`config.mk`:
```
export PLATFORM = asap7
export DESIGN_NAME = bcnn_stream_if
export DESIGN_NICKNAME = d
export VERILOG_FILES = /design/src/rtl/bcnn_pkg.sv /design/src/rtl/bcnn_tx_fifo.sv /design/src/rtl/bcnn_stream_if.sv
export SDC_FILE = /design/constraint.sdc
export NUM_CORES = 1
export LEC_CHECK = 0
export ABC_AREA = 1
export BUFFER_PORTS_ARGS = -buffer_cell BUFx2_ASAP7_75t_R
export CAP_MARGIN = 20
export CORE_MARGIN = 1
export CORE_UTILIZATION = 40
export CORNER = BC
export DETAILED_ROUTE_END_ITERATION = 6
export SYNTH_ARGS = -nofsm -noshare
export SYNTH_HDL_FRONTEND = slang
export SYNTH_SLANG_ARGS = --single-unit
```
`constraint.sdc`:
```
# times in ps, capacitances in fF
create_clock -name clk_in -period 210 [get_ports clk_in]
set_clock_uncertainty 10 [all_clocks]
set_input_delay 21 -clock clk_in [delete_from_list [all_inputs] [get_ports clk_in]]
set_output_delay 21 -clock clk_in [all_outputs]
set_load 2 [all_outputs]
```
`src/rtl/bcnn_pkg.sv`:
```
// Shared widths, host-word field offsets and FSM states for the BCNN host stream interface.
package bcnn_pkg;
  localparam int DATA_W     = 9;
  localparam int BIAS_W     = 4;
  localparam int WORD_W     = 22;
  localparam int ENTRY_W    = WORD_W + 1;
  localparam int PACK_W     = 8;
  localparam int DATA_LSB   = 0;
  localparam int WEIGHT_LSB = 9;
  localparam int BIAS_LSB   = 18;

  typedef enum logic [1:0] {IDLE, STREAM, FLUSH} state_t;
endpackage

```
`src/rtl/bcnn_tx_fifo.sv`:
```
// Synchronous FIFO for host words; push and pop may coincide at any occupancy, including full.
module bcnn_tx_fifo
  import bcnn_pkg::*;
#(
  parameter int DEPTH = 4
) (
  input  logic               clk_in,
  input  logic               reset_in,
  input  logic               push_i,
  input  logic               pop_i,
  input  logic [ENTRY_W-1:0] wdata_i,
  output logic [ENTRY_W-1:0] rdata_o,
  output logic               full_o,
  output logic               empty_o
);
  localparam int AW = $clog2(DEPTH);

  logic [ENTRY_W-1:0] mem_q [DEPTH];
  logic [AW:0]        wptr_q, rptr_q;
  logic               do_push, do_pop;

  assign empty_o = (wptr_q == rptr_q);
  assign full_o  = (wptr_q[AW] != rptr_q[AW]) && (wptr_q[AW-1:0] == rptr_q[AW-1:0]);
  assign do_pop  = pop_i && !empty_o;
  // At full a push lands in the slot the simultaneous pop frees.
  assign do_push = push_i && (!full_o || do_pop);
  assign rdata_o = mem_q[rptr_q[AW-1:0]];

  always_ff @(posedge clk_in) begin
    if (do_push) mem_q[wptr_q[AW-1:0]] <= wdata_i;
  end

  always_ff @(posedge clk_in) begin
    if (reset_in) begin
      wptr_q <= '0;
      rptr_q <= '0;
    end else begin
      if (do_push) wptr_q <= wptr_q + (AW+1)'(1);
      if (do_pop)  rptr_q <= rptr_q + (AW+1)'(1);
    end
  end
endmodule

```
`src/rtl/bcnn_stream_if.sv`:
```
// Feeds FIFO'd host words onto the BCNN core one per clock and packs its result bits into bytes.
// state  | meaning
// IDLE   | bus zero, waiting for a queued word
// STREAM | popping one word per cycle, zero bubbles when the FIFO runs dry
// FLUSH  | LAT cycles after a frame's last word; next frame held in the FIFO
module bcnn_stream_if
  import bcnn_pkg::*;
#(
  parameter int DEPTH = 4,
  parameter int LAT   = 1
) (
  input  logic              clk_in,
  input  logic              reset_in,
  input  logic              s_valid,
  output logic              s_ready,
  input  logic [WORD_W-1:0] s_data,
  input  logic              s_last,
  output logic [DATA_W-1:0] bcnn_data,
  output logic [DATA_W-1:0] bcnn_weight,
  output logic [BIAS_W-1:0] bcnn_bias,
  input  logic              bcnn_out,
  output logic              m_valid,
  output logic [PACK_W-1:0] m_data,
  output logic [3:0]        m_count,
  output logic              m_last
);
  localparam int FW = $clog2(LAT + 1);
  localparam int PW = $clog2(PACK_W);

  logic               full, empty, push, pop;
  logic [ENTRY_W-1:0] head;

  state_t             state_q, state_d;
  logic [FW-1:0]      flush_q, flush_d;
  logic [DATA_W-1:0]  data_q, data_d, weight_q, weight_d;
  logic [BIAS_W-1:0]  bias_q, bias_d;
  logic               tag_d, tlast_d;
  logic [LAT-1:0]     tag_q, tlast_q;

  logic [PACK_W-1:0]  pack_q, pack_d, pack_bits, mdata_q, mdata_d;
  logic [3:0]         cnt_q, cnt_d, cnt_n, mcount_q, mcount_d;
  logic               mvalid_q, mvalid_d, mlast_q, mlast_d;

  assign s_ready = !full && !reset_in;
  assign push    = s_valid && s_ready;

  bcnn_tx_fifo #(.DEPTH(DEPTH)) u_fifo (
    .clk_in  (clk_in),
    .reset_in(reset_in),
    .push_i  (push),
    .pop_i   (pop),
    .wdata_i ({s_last, s_data}),
    .rdata_o (head),
    .full_o  (full),
    .empty_o (empty)
  );

  always_comb begin
    state_d  = state_q;
    flush_d  = flush_q;
    pop      = 1'b0;
    data_d   = '0;
    weight_d = '0;
    bias_d   = '0;
    tag_d    = 1'b0;
    tlast_d  = 1'b0;
    case (state_q)
      IDLE: if (!empty) state_d = STREAM;
      STREAM: begin
        if (!empty) begin
          pop      = 1'b1;
          data_d   = head[DATA_LSB +: DATA_W];
          weight_d = head[WEIGHT_LSB +: DATA_W];
          bias_d   = head[BIAS_LSB +: BIAS_W];
          tag_d    = 1'b1;
          tlast_d  = head[WORD_W];
          if (head[WORD_W]) begin
            state_d = FLUSH;
            flush_d = FW'(LAT - 1);
          end
        end
      end
      FLUSH: begin
        if (flush_q == '0) state_d = IDLE;
        else               flush_d = flush_q - FW'(1);
      end
      default: state_d = IDLE;
    endcase
  end

  // Tag at the last pipeline stage lines up with the core result on bcnn_out.
  always_comb begin
    pack_d    = pack_q;
    cnt_d     = cnt_q;
    pack_bits = pack_q;
    cnt_n     = cnt_q + 4'd1;
    mvalid_d  = 1'b0;
    mdata_d   = '0;
    mcount_d  = '0;
    mlast_d   = 1'b0;
    if (tag_q[LAT-1]) begin
      pack_bits[cnt_q[PW-1:0]] = bcnn_out;
      if (cnt_n == 4'(PACK_W) || tlast_q[LAT-1]) begin
        mvalid_d = 1'b1;
        mdata_d  = pack_bits;
        mcount_d = cnt_n;
        mlast_d  = tlast_q[LAT-1];
        pack_d   = '0;
        cnt_d    = '0;
      end else begin
        pack_d = pack_bits;
        cnt_d  = cnt_n;
      end
    end
  end

  always_ff @(posedge clk_in) begin
    if (reset_in) begin
      state_q  <= IDLE;
      flush_q  <= '0;
      data_q   <= '0;
      weight_q <= '0;
      bias_q   <= '0;
      tag_q    <= '0;
      tlast_q  <= '0;
      pack_q   <= '0;
      cnt_q    <= '0;
      mvalid_q <= 1'b0;
      mdata_q  <= '0;
      mcount_q <= '0;
      mlast_q  <= 1'b0;
    end else begin
      state_q    <= state_d;
      flush_q    <= flush_d;
      data_q     <= data_d;
      weight_q   <= weight_d;
      bias_q     <= bias_d;
      tag_q[0]   <= tag_d;
      tlast_q[0] <= tlast_d;
      for (int i = 1; i < LAT; i++) begin
        tag_q[i]   <= tag_q[i-1];
        tlast_q[i] <= tlast_q[i-1];
      end
      pack_q   <= pack_d;
      cnt_q    <= cnt_d;
      mvalid_q <= mvalid_d;
      mdata_q  <= mdata_d;
      mcount_q <= mcount_d;
      mlast_q  <= mlast_d;
    end
  end

  assign bcnn_data   = data_q;
  assign bcnn_weight = weight_q;
  assign bcnn_bias   = bias_q;
  assign m_valid     = mvalid_q;
  assign m_data      = mdata_q;
  assign m_count     = mcount_q;
  assign m_last      = mlast_q;
endmodule

```
==> results of run 1 <==
-- worst max-delay path by stage --
| stage | start | to | slack (ps) | cells after the start |
|---|---|---|---|---|
| 6_report | u_fifo.rptr_q[1] | u_fifo.mem_q[2][6] | -5 | 8 |
| 5_1_grt | u_fifo.wptr_q[1] | u_fifo.mem_q[1][3] | -3 | 8 |
| 4_1_cts | u_fifo.rptr_q[1] | s_ready | 3 | 4 |
| 3_5_place_dp | u_fifo.wptr_q[1] | u_fifo.mem_q[2][16] | 10 | 8 |
| 3_3_place_gp | u_fifo.wptr_q[1] | u_fifo.mem_q[2][16] | 10 | 8 |
| 2_1_floorplan | cnt_q[2] | pack_q[0] | 7 | 7 |
-- cell type report --
class	instances	area (um2)	area share
Sequential cell	152	44.4	0.325
Multi-Input combinational cell	519	58.1	0.426
Timing Repair Buffer	202	17.0	0.124
Clock buffer	22	5.03	0.0368
Inverter	152	6.66	0.0488
Clock inverter	10	1.75	0.0128
Tap cell	124	3.62	0.0265
-- state kept, by name (all words and copies together), names as in the netlist, 2 cells and up, named ones only --
name	cells
cnt_q	4
u_fifo.mem_q	92
bcnn_bias	4
m_data	8
m_count	4
bcnn_weight	9
u_fifo.rptr_q	3
bcnn_data	9
state_q	2
u_fifo.wptr_q	3
pack_q	8
-- worst max-delay path, stage by stage, from the launching register on --
cell and delay (ps):
DFFHQNx2_ASAP7_75t_R 49, XNOR2x1_ASAP7_75t_R 20, NAND2x1_ASAP7_75t_R 10, OAI21x1_ASAP7_75t_R 14
NOR2x2_ASAP7_75t_R 14, BUFx24_ASAP7_75t_R 24, NAND3x2_ASAP7_75t_R 24, BUFx3_ASAP7_75t_R 16
NAND2x1_ASAP7_75t_R 5
-- cells by family after synthesis --
family / Yosys count / share of synthesized area
and+or+nand+nor: 269 / 0.260
buffers and inverters: 234 / 0.123
AOI/OAI and AO/OA: 239 / 0.222
DFF: 152 / 0.380
xor gates and xnor gates: 11 / 0.0156
-- layout by cell type (no fill, tap or decap) --
cell type	Yosys	routed
AND2x2_ASAP7_75t_R	13	13
AND3x1_ASAP7_75t_R	8	8
AO21x1_ASAP7_75t_R	13	13
AOI21x1_ASAP7_75t_R	17	17
BUFx10_ASAP7_75t_R	0	19
BUFx12_ASAP7_75t_R	0	1
BUFx2_ASAP7_75t_R	60	146
BUFx24_ASAP7_75t_R	0	4
BUFx3_ASAP7_75t_R	7	39
BUFx4_ASAP7_75t_R	0	1
BUFx4f_ASAP7_75t_R	2	1
BUFx6f_ASAP7_75t_R	7	13
CKINVDCx6p67_ASAP7_75t_R	0	3
DFFHQNx1_ASAP7_75t_R	152	148
DFFHQNx2_ASAP7_75t_R	0	4
INVx1_ASAP7_75t_R	152	151
INVx2_ASAP7_75t_R	0	1
INVx3_ASAP7_75t_R	0	2
INVx5_ASAP7_75t_R	0	2
INVx6_ASAP7_75t_R	0	3
NAND2x1_ASAP7_75t_R	124	124
NAND2x2_ASAP7_75t_R	1	1
NAND3x1_ASAP7_75t_R	92	91
NAND3x2_ASAP7_75t_R	0	1
NOR2x1_ASAP7_75t_R	22	21
NOR2x2_ASAP7_75t_R	0	1
OA211x2_ASAP7_75t_R	1	1
OA21x2_ASAP7_75t_R	114	114
OAI21x1_ASAP7_75t_R	94	94
OR2x2_ASAP7_75t_R	8	8
OR3x1_ASAP7_75t_R	1	1
XNOR2x1_ASAP7_75t_R	2	2
XNOR2x2_ASAP7_75t_R	2	2
XOR2x1_ASAP7_75t_R	2	2
XOR2x2_ASAP7_75t_R	5	5
-- report_power, final --
part / switching, W / internal, W / total [W]
combinational: 0.000360 / 0.000268 / 0.000628
clock: 0.000510 / 0.000723 / 0.00123
sequential: 0.0000368 / 0.00130 / 0.00134
-- metrics by stage --
stage,hold slack [ps],TNS (ps),setup slack (ps),total power (W),util
floorplan,24.0,0,6.85,0.00192,-
global placement,32.1,0,10.2,0.00197,0.432
detailed placement,32.4,0,10.3,0.00197,0.432
CTS,0.111,0,3.04,0.00321,0.478
global route,0.516,-23.7,-2.51,0.00328,0.480
finish,2.13,-9.39,-5.18,0.00320,0.480
-- repair_timing --
| action | CTS | global route |
|---|---|---|
| pin swaps | 2 | 2 |
| setup endpoints to repair | 1 | 43 |
| setup buffers | 1 | 0 |
| hold buffers | 86 | 0 |
| hold endpoints to repair | 122 | 0 |
| resized for setup | 3 | 9 |
-- per-layer routing --
| layer | vias up | GRT usage | share of wire |
|---|---|---|---|
| M1 | 3105 | - | - |
| M2 | 4145 | 0.176 | 0.42 |
| M3 | 263 | 0.155 | 0.50 |
| M4 | 53 | 0.0177 | 0.061 |
| M5 | 0 | 0.0191 | 0.021 |
| M6 | 0 | 0 | 0 |
| M7 | - | 0 | 0 |
==> run summary, run 1 <==
Drt
• via count: 7,566
• drt via density: 6.41
• M3 wire length: 1.09 mm
• M2 layer wirelength in the final routing: 921 um
• Avg WL per Cell: 1.86 um
• post-route antenna net violation count: 0
• drc violations: 0
• drt first pass iters: 3
• wire length after detailed routing: 2.19 mm
• routed wl M4: 134 um
• initial detailed-routing violation count: 41

STA
• unrepaired setup endpoints after global routing: yes
• setup slack of the critical path after layout: -5.18 ps
• top achievable clock speed: 4.65 GHz
• part of the cycle the worst path needs: 1.02
• number of pins with negative max-slew slack in the final report: 0
• count of endpoints failing setup in the final report: 2
• endpoints failing hold: 0
• Slew Limit Headroom: 0.742
• Worst-Margin Slew: 82.4 ps
• minimum clock period after layout: 215 ps

Floorplan
• DIE AREA: 364 um2
• Chip Height: 19.1 um
• number of placement rows: 62
• core region area: 285 um2
• die outline width: 19.1 um
• Top Ports: 64
• effective utilization at floorplan: 0.409

Pwr
• Max IR drop VDD: 0.00628 V
• total leakage power: 90.4 nW
• PD cells: 23,400 mW/mm2

Final layout
• antenna diode count: 0
• Finished Layout Cells: 1,181
• layout-stage area growth over the synthesis result: 17.1%
• fraction of layout cells with a size suffix above 1: 0.364
• Layout Nets: 1,071
• final design instance area without fill: 137 um2
• Layout fillers: 1,468

Setup path
• Setup crit start kind: flop
• reg-to-reg critical path startpoint: u_fifo.rptr_q[1]
• worst endpoint data arrival time: 264 ps
• end of the worst register-to-register path: u_fifo.mem_q[2][6]
• Critical Path Sink Type: flop
• startpoint-to-endpoint class of the critical path: flop to flop
• R2R Setup Slk: -5 ps
• largest fanout of any net on the critical path: 33
• data required time at the worst endpoint: 259 ps
• r2r worst-path depth: 8

Place
• GPL Wtd Cong: 0.520
• Post-DP HPWL: 1.38 mm
• Placed Cells: 1,062
• count of port buffers added during placement: 63
• Post-DP Area: 123 um2

Synth
• asr flop ratio synth: 0
• main area contributors after synthesis: DFFHQNx1_ASAP7_75t_R 38%, NAND3x1_ASAP7_75t_R 13%, OA21x2_ASAP7_75t_R 10%
• Yosys reg bits: 152
• number of cells produced by synthesis: 905
• Syn Std Cell Area: 117 um2
• ys flop type: DFFHQNx1_ASAP7_75t_R
• count of warnings emitted by yosys: 1
• syn nets: 932
• synth cell count leaders: 152 x DFFHQNx1_ASAP7_75t_R, 152 x INVx1_ASAP7_75t_R, 124 x NAND2x1_ASAP7_75t_R
• dominant cell type by area after synthesis: DFFHQNx1_ASAP7_75t_R
• post-synthesis cell type count: 25
• Avg Cell Area, Syn: 0.129 um2
• share of the synthesized area in the top cell type: 0.380
• register area share after synthesis: 0.380

Min path
• type of the most critical hold path: input port to flop
• cell count of the worst hold path: 6
• hold path startpoint: bcnn_out
• hold path endpoint: m_data[3]

Global routing
• aggregate global-route resource usage: 0.0759
• overflow left after global routing: 0
• wire length of the first global-routing pass: 3.48 mm
• vias in the first global route: 6,992
• largest net degree at the start of global routing: 47

Clock network
• insertion delay of the later-clocked pin in the worst-skew pair: 63 ps
• number of clock sinks: 152
• number of buffers added by the clock tree synthesis step: 17
• clock slew seen by the registers of the worst setup and hold paths: 15 ps
• total number of H-tree levels: 4
• buffer levels on the longest clock path: 2
• master cell of the clock root buffer: BUFx4_ASAP7_75t_R
• TritonCTS clock tree: done

Outcome
• failing checks: negative setup slack
• outcome: finished with violations

Flow run
• max-capacitance violation count: 0

(Power assumes the default switching activity.)
==> inputs of run 2 (changes only) <==
--- a/config.mk
+++ b/config.mk
@@ -9,9 +9,10 @@
 export BUFFER_PORTS_ARGS = -buffer_cell BUFx2_ASAP7_75t_R
 export CAP_MARGIN = 20
 export CORE_MARGIN = 1
-export CORE_UTILIZATION = 40
+export CORE_UTILIZATION = 55
 export CORNER = BC
 export DETAILED_ROUTE_END_ITERATION = 6
+export PLACE_DENSITY = 0.78
 export SYNTH_ARGS = -nofsm -noshare
 export SYNTH_HDL_FRONTEND = slang
 export SYNTH_SLANG_ARGS = --single-unit
==> run summary, run 2 (synthesized netlist as in run 1, its figures left out) <==
Outcome
• outcome: finished clean

Final layout
• number of flip-flops in the largest register: 92
• Layout Nets: 1,086
• highest-count cells in the layout ignoring fill and taps: 160 x BUFx2_ASAP7_75t_R, 152 x DFFHQNx1_ASAP7_75t_R, 151 x INVx1_ASAP7_75t_R, 124 x NAND2x1_ASAP7_75t_R, 114 x OA21x2_ASAP7_75t_R
• antenna diode count: 0
• fraction of layout cells with a size suffix above 1: 0.370
• Layout Utilization: 0.663
• final design instance area without fill: 138 um2
• layout-stage area growth over the synthesis result: 18.2%
• most common cell after layout, fill and taps aside: BUFx2_ASAP7_75t_R

STA
• endpoints failing hold: 0
• number of pins with negative max-slew slack in the final report: 0
• Slew Limit Headroom: 0.734
• part of the cycle the worst path needs: 0.994
• Worst-Margin Slew: 85.1 ps
• count of endpoints failing setup in the final report: 0
• unrepaired setup endpoints after global routing: yes
• Final TNS setup: 0 ps
• top achievable clock speed: 4.79 GHz
• minimum clock period after layout: 209 ps

Floorplan
• die outline width: 16.6 um
• Chip Height: 16.6 um
• core region area: 208 um2
• effective utilization at floorplan: 0.561
• number of placement rows: 53
• Top Ports: 64
• DIE AREA: 274 um2

Pwr
• total leakage power: 92.8 nW
• overall power consumption: 0.00322 W
• PD cells: 23,400 mW/mm2
• Max IR drop VDD: 0.00750 V

Drt
• routed wl M4: 143 um
• initial detailed-routing violation count: 108
• post-route antenna net violation count: 0
• M3 wire length: 1.10 mm
• via count: 7,688
• drt via density: 6.53
• Avg WL per Cell: 1.77 um
• drc violations: 0
• drt first pass iters: 4
• M2 layer wirelength in the final routing: 797 um
• wire length after detailed routing: 2.09 mm

Clock network
• TritonCTS clock tree: done
• buffer levels on the longest clock path: 2
• clock slew seen by the registers of the worst setup and hold paths: 13 ps
• master cell of the clock root buffer: BUFx4_ASAP7_75t_R
• insertion delay of the later-clocked pin in the worst-skew pair: 62 ps
• total number of H-tree levels: 4
• number of buffers added by the clock tree synthesis step: 17
• number of clock sinks: 152

Place
• GPL Wtd Cong: 0.552
• Post-DP HPWL: 1.31 mm
• Post-DP Area: 123 um2
• count of port buffers added during placement: 63

Setup path
• startpoint-to-endpoint class of the critical path: flop to flop
• largest fanout of any net on the critical path: 17
• Setup crit start kind: flop
• data required time at the worst endpoint: 258 ps
• Critical Path Sink Type: flop
• worst endpoint data arrival time: 257 ps

Global routing
• wire length of the first global-routing pass: 3.39 mm
• vias in the first global route: 7,191
• largest net degree at the start of global routing: 47
• aggregate global-route resource usage: 0.0944
• overflow left after global routing: 0

Min path
• type of the most critical hold path: input port to flop

Flow run
• max-capacitance violation count: 0

==> run 2: timing repair <==
action	CTS	global route
setup endpoints to repair	1	21
hold endpoints to repair	122	0
hold buffers	98	0
gates resized for setup	0	4
setup buffers	3	5
pin swaps	1	5
gates cloned	0	1
==> run 2: metal layers <==
metal / vias up / part of all wire / track usage
M1: 3133 / - / -
M2: 4201 / 0.38 / 0.209
M3: 304 / 0.53 / 0.202
M4: 50 / 0.068 / 0.0222
M5: 0 / 0.021 / 0.0234
M6: 0 / 0 / 0
M7: - / 0 / 0
==> run 2: power by group <==
| part | total (W) | leakage, nW | switching, W | internal [W] |
|---|---|---|---|---|
| combinational | 0.000638 | 62.2 | 0.000364 | 0.000275 |
| clock | 0.00124 | 5.93 | 0.000500 | 0.000743 |
| sequential | 0.00134 | 24.7 | 0.0000372 | 0.00130 |
==> run 2: worst paths after layout <==
path	start	to	slack [ps]	cells after the start
max	u_fifo.wptr_q[0]	u_fifo.mem_q[1][10]	1	9
min	reset_in	cnt_q[3]	3	5
max reg2reg	u_fifo.wptr_q[0]	u_fifo.mem_q[1][10]	1	9
min reg2reg	tlast_q	m_last	31	1
==> run 2: area by class of cell <==
class,instances,area [um2]
clock inverter,10,1.52
tap,106,3.09
timing repair buffer,217,18.8
sequential,152,44.3
fill,1045,70.0
multi-input combinational,519,58.3
inverter,152,6.66
clock buffer,22,5.15
==> run 2: metrics by stage <==
stage          worst slack [ps]  std cells  hold WS (ps)
3_3_place_gp               16.5       1039          32.2
4_1_cts                   0.634       1172         0.589
5_1_grt                   -1.72       1178         0.755
3_5_place_dp               14.8       1039          32.4
6_report                   1.32       1178          2.86
2_1_floorplan              6.85        905          24.0
==> run 2: worst max-delay path: stages, from the launching register on <==
cell and delay, ps:
DFFHQNx1_ASAP7_75t_R 40, BUFx3_ASAP7_75t_R 17, XNOR2x1_ASAP7_75t_R 16, NAND2x1_ASAP7_75t_R 11
OAI21x1_ASAP7_75t_R 13, NOR2x2_ASAP7_75t_R 18, BUFx24_ASAP7_75t_R 25, NAND3x2_ASAP7_75t_R 18
BUFx2_ASAP7_75t_R 16, NAND2x1_ASAP7_75t_R 5
==> inputs of run 3 (changes only) <==
==> constraint.sdc (replaced) <==
# times in ps, capacitances in fF
create_clock -name clk_in -period 190 [get_ports clk_in]
set_clock_uncertainty 10 [all_clocks]
set_input_delay 19 -clock clk_in [delete_from_list [all_inputs] [get_ports clk_in]]
set_output_delay 19 -clock clk_in [all_outputs]
set_load 2 [all_outputs]
==> run summary, run 3 (synthesized netlist as in run 1, its figures left out) <==
Min path
• hold path startpoint: s_data[20]
• hold path endpoint: u_fifo.mem_q[0][20]
• cell count of the worst hold path: 6
• type of the most critical hold path: input port to flop

Drt
• wire length after detailed routing: 2.32 mm
• post-route antenna net violation count: 0
• drc violations: 0
• Avg WL per Cell: 1.95 um
• initial detailed-routing violation count: 110
• routed wl M4: 202 um
• M3 wire length: 1.24 mm
• drt first pass iters: 3
• M2 layer wirelength in the final routing: 825 um
• via count: 7,845
• drt via density: 6.59

Floorplan
• DIE AREA: 274 um2
• number of placement rows: 53
• effective utilization at floorplan: 0.561
• core region area: 208 um2
• Top Ports: 64
• die outline width: 16.6 um
• Chip Height: 16.6 um

Outcome
• outcome: finished with violations
• failing checks: negative setup slack

Final layout
• antenna diode count: 0
• final design instance area without fill: 147 um2
• most common cell after layout, fill and taps aside: DFFHQNx1_ASAP7_75t_R
• sequential cell area in the final layout: 44.4 um2
• area used by multi-input combinational logic: 62.5 um2
• layout-stage area growth over the synthesis result: 26.3%
• number of flip-flops in the largest register: 92
• fraction of layout cells with a size suffix above 1: 0.415
• highest-count cells in the layout ignoring fill and taps: 150 x DFFHQNx1_ASAP7_75t_R, 147 x INVx1_ASAP7_75t_R, 138 x BUFx2_ASAP7_75t_R, 120 x NAND2x1_ASAP7_75t_R, 114 x OA21x2_ASAP7_75t_R
• Layout fillers: 865
• Layout Nets: 1,099

Setup path
• CP max stage delay: 47 ps
• startpoint-to-endpoint class of the critical path: flop to flop
• worst-path cell with the longest stage delay: DFFHQNx2_ASAP7_75t_R
• Top delay family on crit path: simple AND/OR/NAND/NOR gates
• data required time at the worst endpoint: 239 ps
• WP buf/inv: 3
• end of the worst register-to-register path: u_fifo.mem_q[3][4]
• Critical Path, Cell by Cell: BUFx6f -> XNOR2x1 -> NAND2x1 -> OAI21x1 -> NOR2x2 -> BUFx6f -> BUFx12f -> NAND3x2 -> NAND2x1
• largest fanout of any net on the critical path: 7
• reg-to-reg critical path startpoint: u_fifo.rptr_q[1]
• Critical Path Sink Type: flop
• worst endpoint data arrival time: 260 ps
• R2R Setup Slk: -21 ps
• r2r worst-path depth: 9
• Setup crit start kind: flop

STA
• Slew Limit Headroom: 0.786
• endpoints failing hold: 0
• count of endpoints failing setup in the final report: 124
• part of the cycle the worst path needs: 1.11
• unrepaired setup endpoints after global routing: yes
• setup slack of the critical path after layout: -20.8 ps
• minimum clock period after layout: 211 ps
• top achievable clock speed: 4.74 GHz
• number of pins with negative max-slew slack in the final report: 0
• Worst-Margin Slew: 68.4 ps
• Final TNS setup: -1293 ps

Clock network
• number of buffers added by the clock tree synthesis step: 17
• buffer levels on the longest clock path: 2
• number of clock sinks: 152
• TritonCTS clock tree: done
• clock slew seen by the registers of the worst setup and hold paths: 13 ps
• insertion delay of the later-clocked pin in the worst-skew pair: 62 ps
• master cell of the clock root buffer: BUFx4_ASAP7_75t_R
• total number of H-tree levels: 4

Pwr
• PD cells: 25,600 mW/mm2
• total leakage power: 103 nW
• overall power consumption: 0.00376 W
• Max IR drop VDD: 0.0121 V

Place
• Post-DP Area: 123 um2
• worst-case setup slack after placement: -7.20 ps
• GPL Wtd Cong: 0.554
• Post-DP HPWL: 1.32 mm
• count of port buffers added during placement: 63

Flow run
• max-capacitance violation count: 0

Global routing
• wire length of the first global-routing pass: 3.62 mm
• aggregate global-route resource usage: 0.102
• overflow left after global routing: 0
• largest net degree at the start of global routing: 47
• vias in the first global route: 7,312

-- run 3: changes by cell type in the layout (fill, tap and decap cells not counted), sizes merged --
| cell | delta |
|---|---|
| CKINVDC | -1 |
| NOR2 | +1 |
| INV | -3 |
| BUF | +16 |
-- run 3: power breakdown --
| part | internal (W) | leakage, nW | switching, W | total (W) |
|---|---|---|---|---|
| combinational | 0.000333 | 72.0 | 0.000444 | 0.000777 |
| clock | 0.000981 | 6.70 | 0.000521 | 0.00150 |
| sequential | 0.00144 | 24.8 | 0.0000411 | 0.00148 |
| total | 0.00276 | 103 | 0.00101 | 0.00376 |
-- run 3: layout make-up --
cell class,count,area share
well taps,106,0.0210
multi-input cells,520,0.425
flip-flops and latches,152,0.301
clock inverters,6,0.00555
repair buffers,229,0.159
clock buffers,26,0.0430
inverters,152,0.0458
-- run 3: layer usage --
metal / GRT usage / vias up / share of wire
M1: - / 3133 / -
M2: 0.221 / 4237 / 0.36
M3: 0.225 / 422 / 0.53
M4: 0.0212 / 53 / 0.087
M5: 0.0262 / 0 / 0.022
M6: 0 / 0 / 0
M7: 0 / - / 0
-- run 3: stage by stage --
step	cells	util	hold slack, ps
final	1191	0.708	5.40
after global routing	1191	0.708	3.95
after CTS	1188	0.694	1.39
after detailed placement	1049	0.592	32.5
after global placement	1049	0.592	32.1
after floorplan	905	-	22.0
-- run 3: worst max-delay path by stage --
stage                                 from                  end  slack (ps)  cells after the start
after floorplan           u_fifo.rptr_q[1]  u_fifo.mem_q[1][10]          -8                      8
after global placement    u_fifo.wptr_q[0]   u_fifo.mem_q[1][7]          -6                      7
after detailed placement  u_fifo.wptr_q[1]   u_fifo.mem_q[2][8]          -7                      7
after CTS                 u_fifo.rptr_q[2]              s_ready         -17                      5
after global routing      u_fifo.rptr_q[0]   u_fifo.mem_q[3][4]         -25                      9
final                     u_fifo.rptr_q[1]   u_fifo.mem_q[3][4]         -21                      9
-- run 3: repair_timing --
action,4_1_cts,5_1_grt
gates cloned,13,2
hold buffers,75,0
pin swaps,53,37
setup buffers,19,7
resized for setup,78,40
endpoints found under the hold margin,122,0
endpoints found under the setup margin,81,124
-- run 3: tightest hold or removal path, delay by kind of cell --
kind	cells	cell delay (ps)
buf+inv	4	53
simple gates	2	16
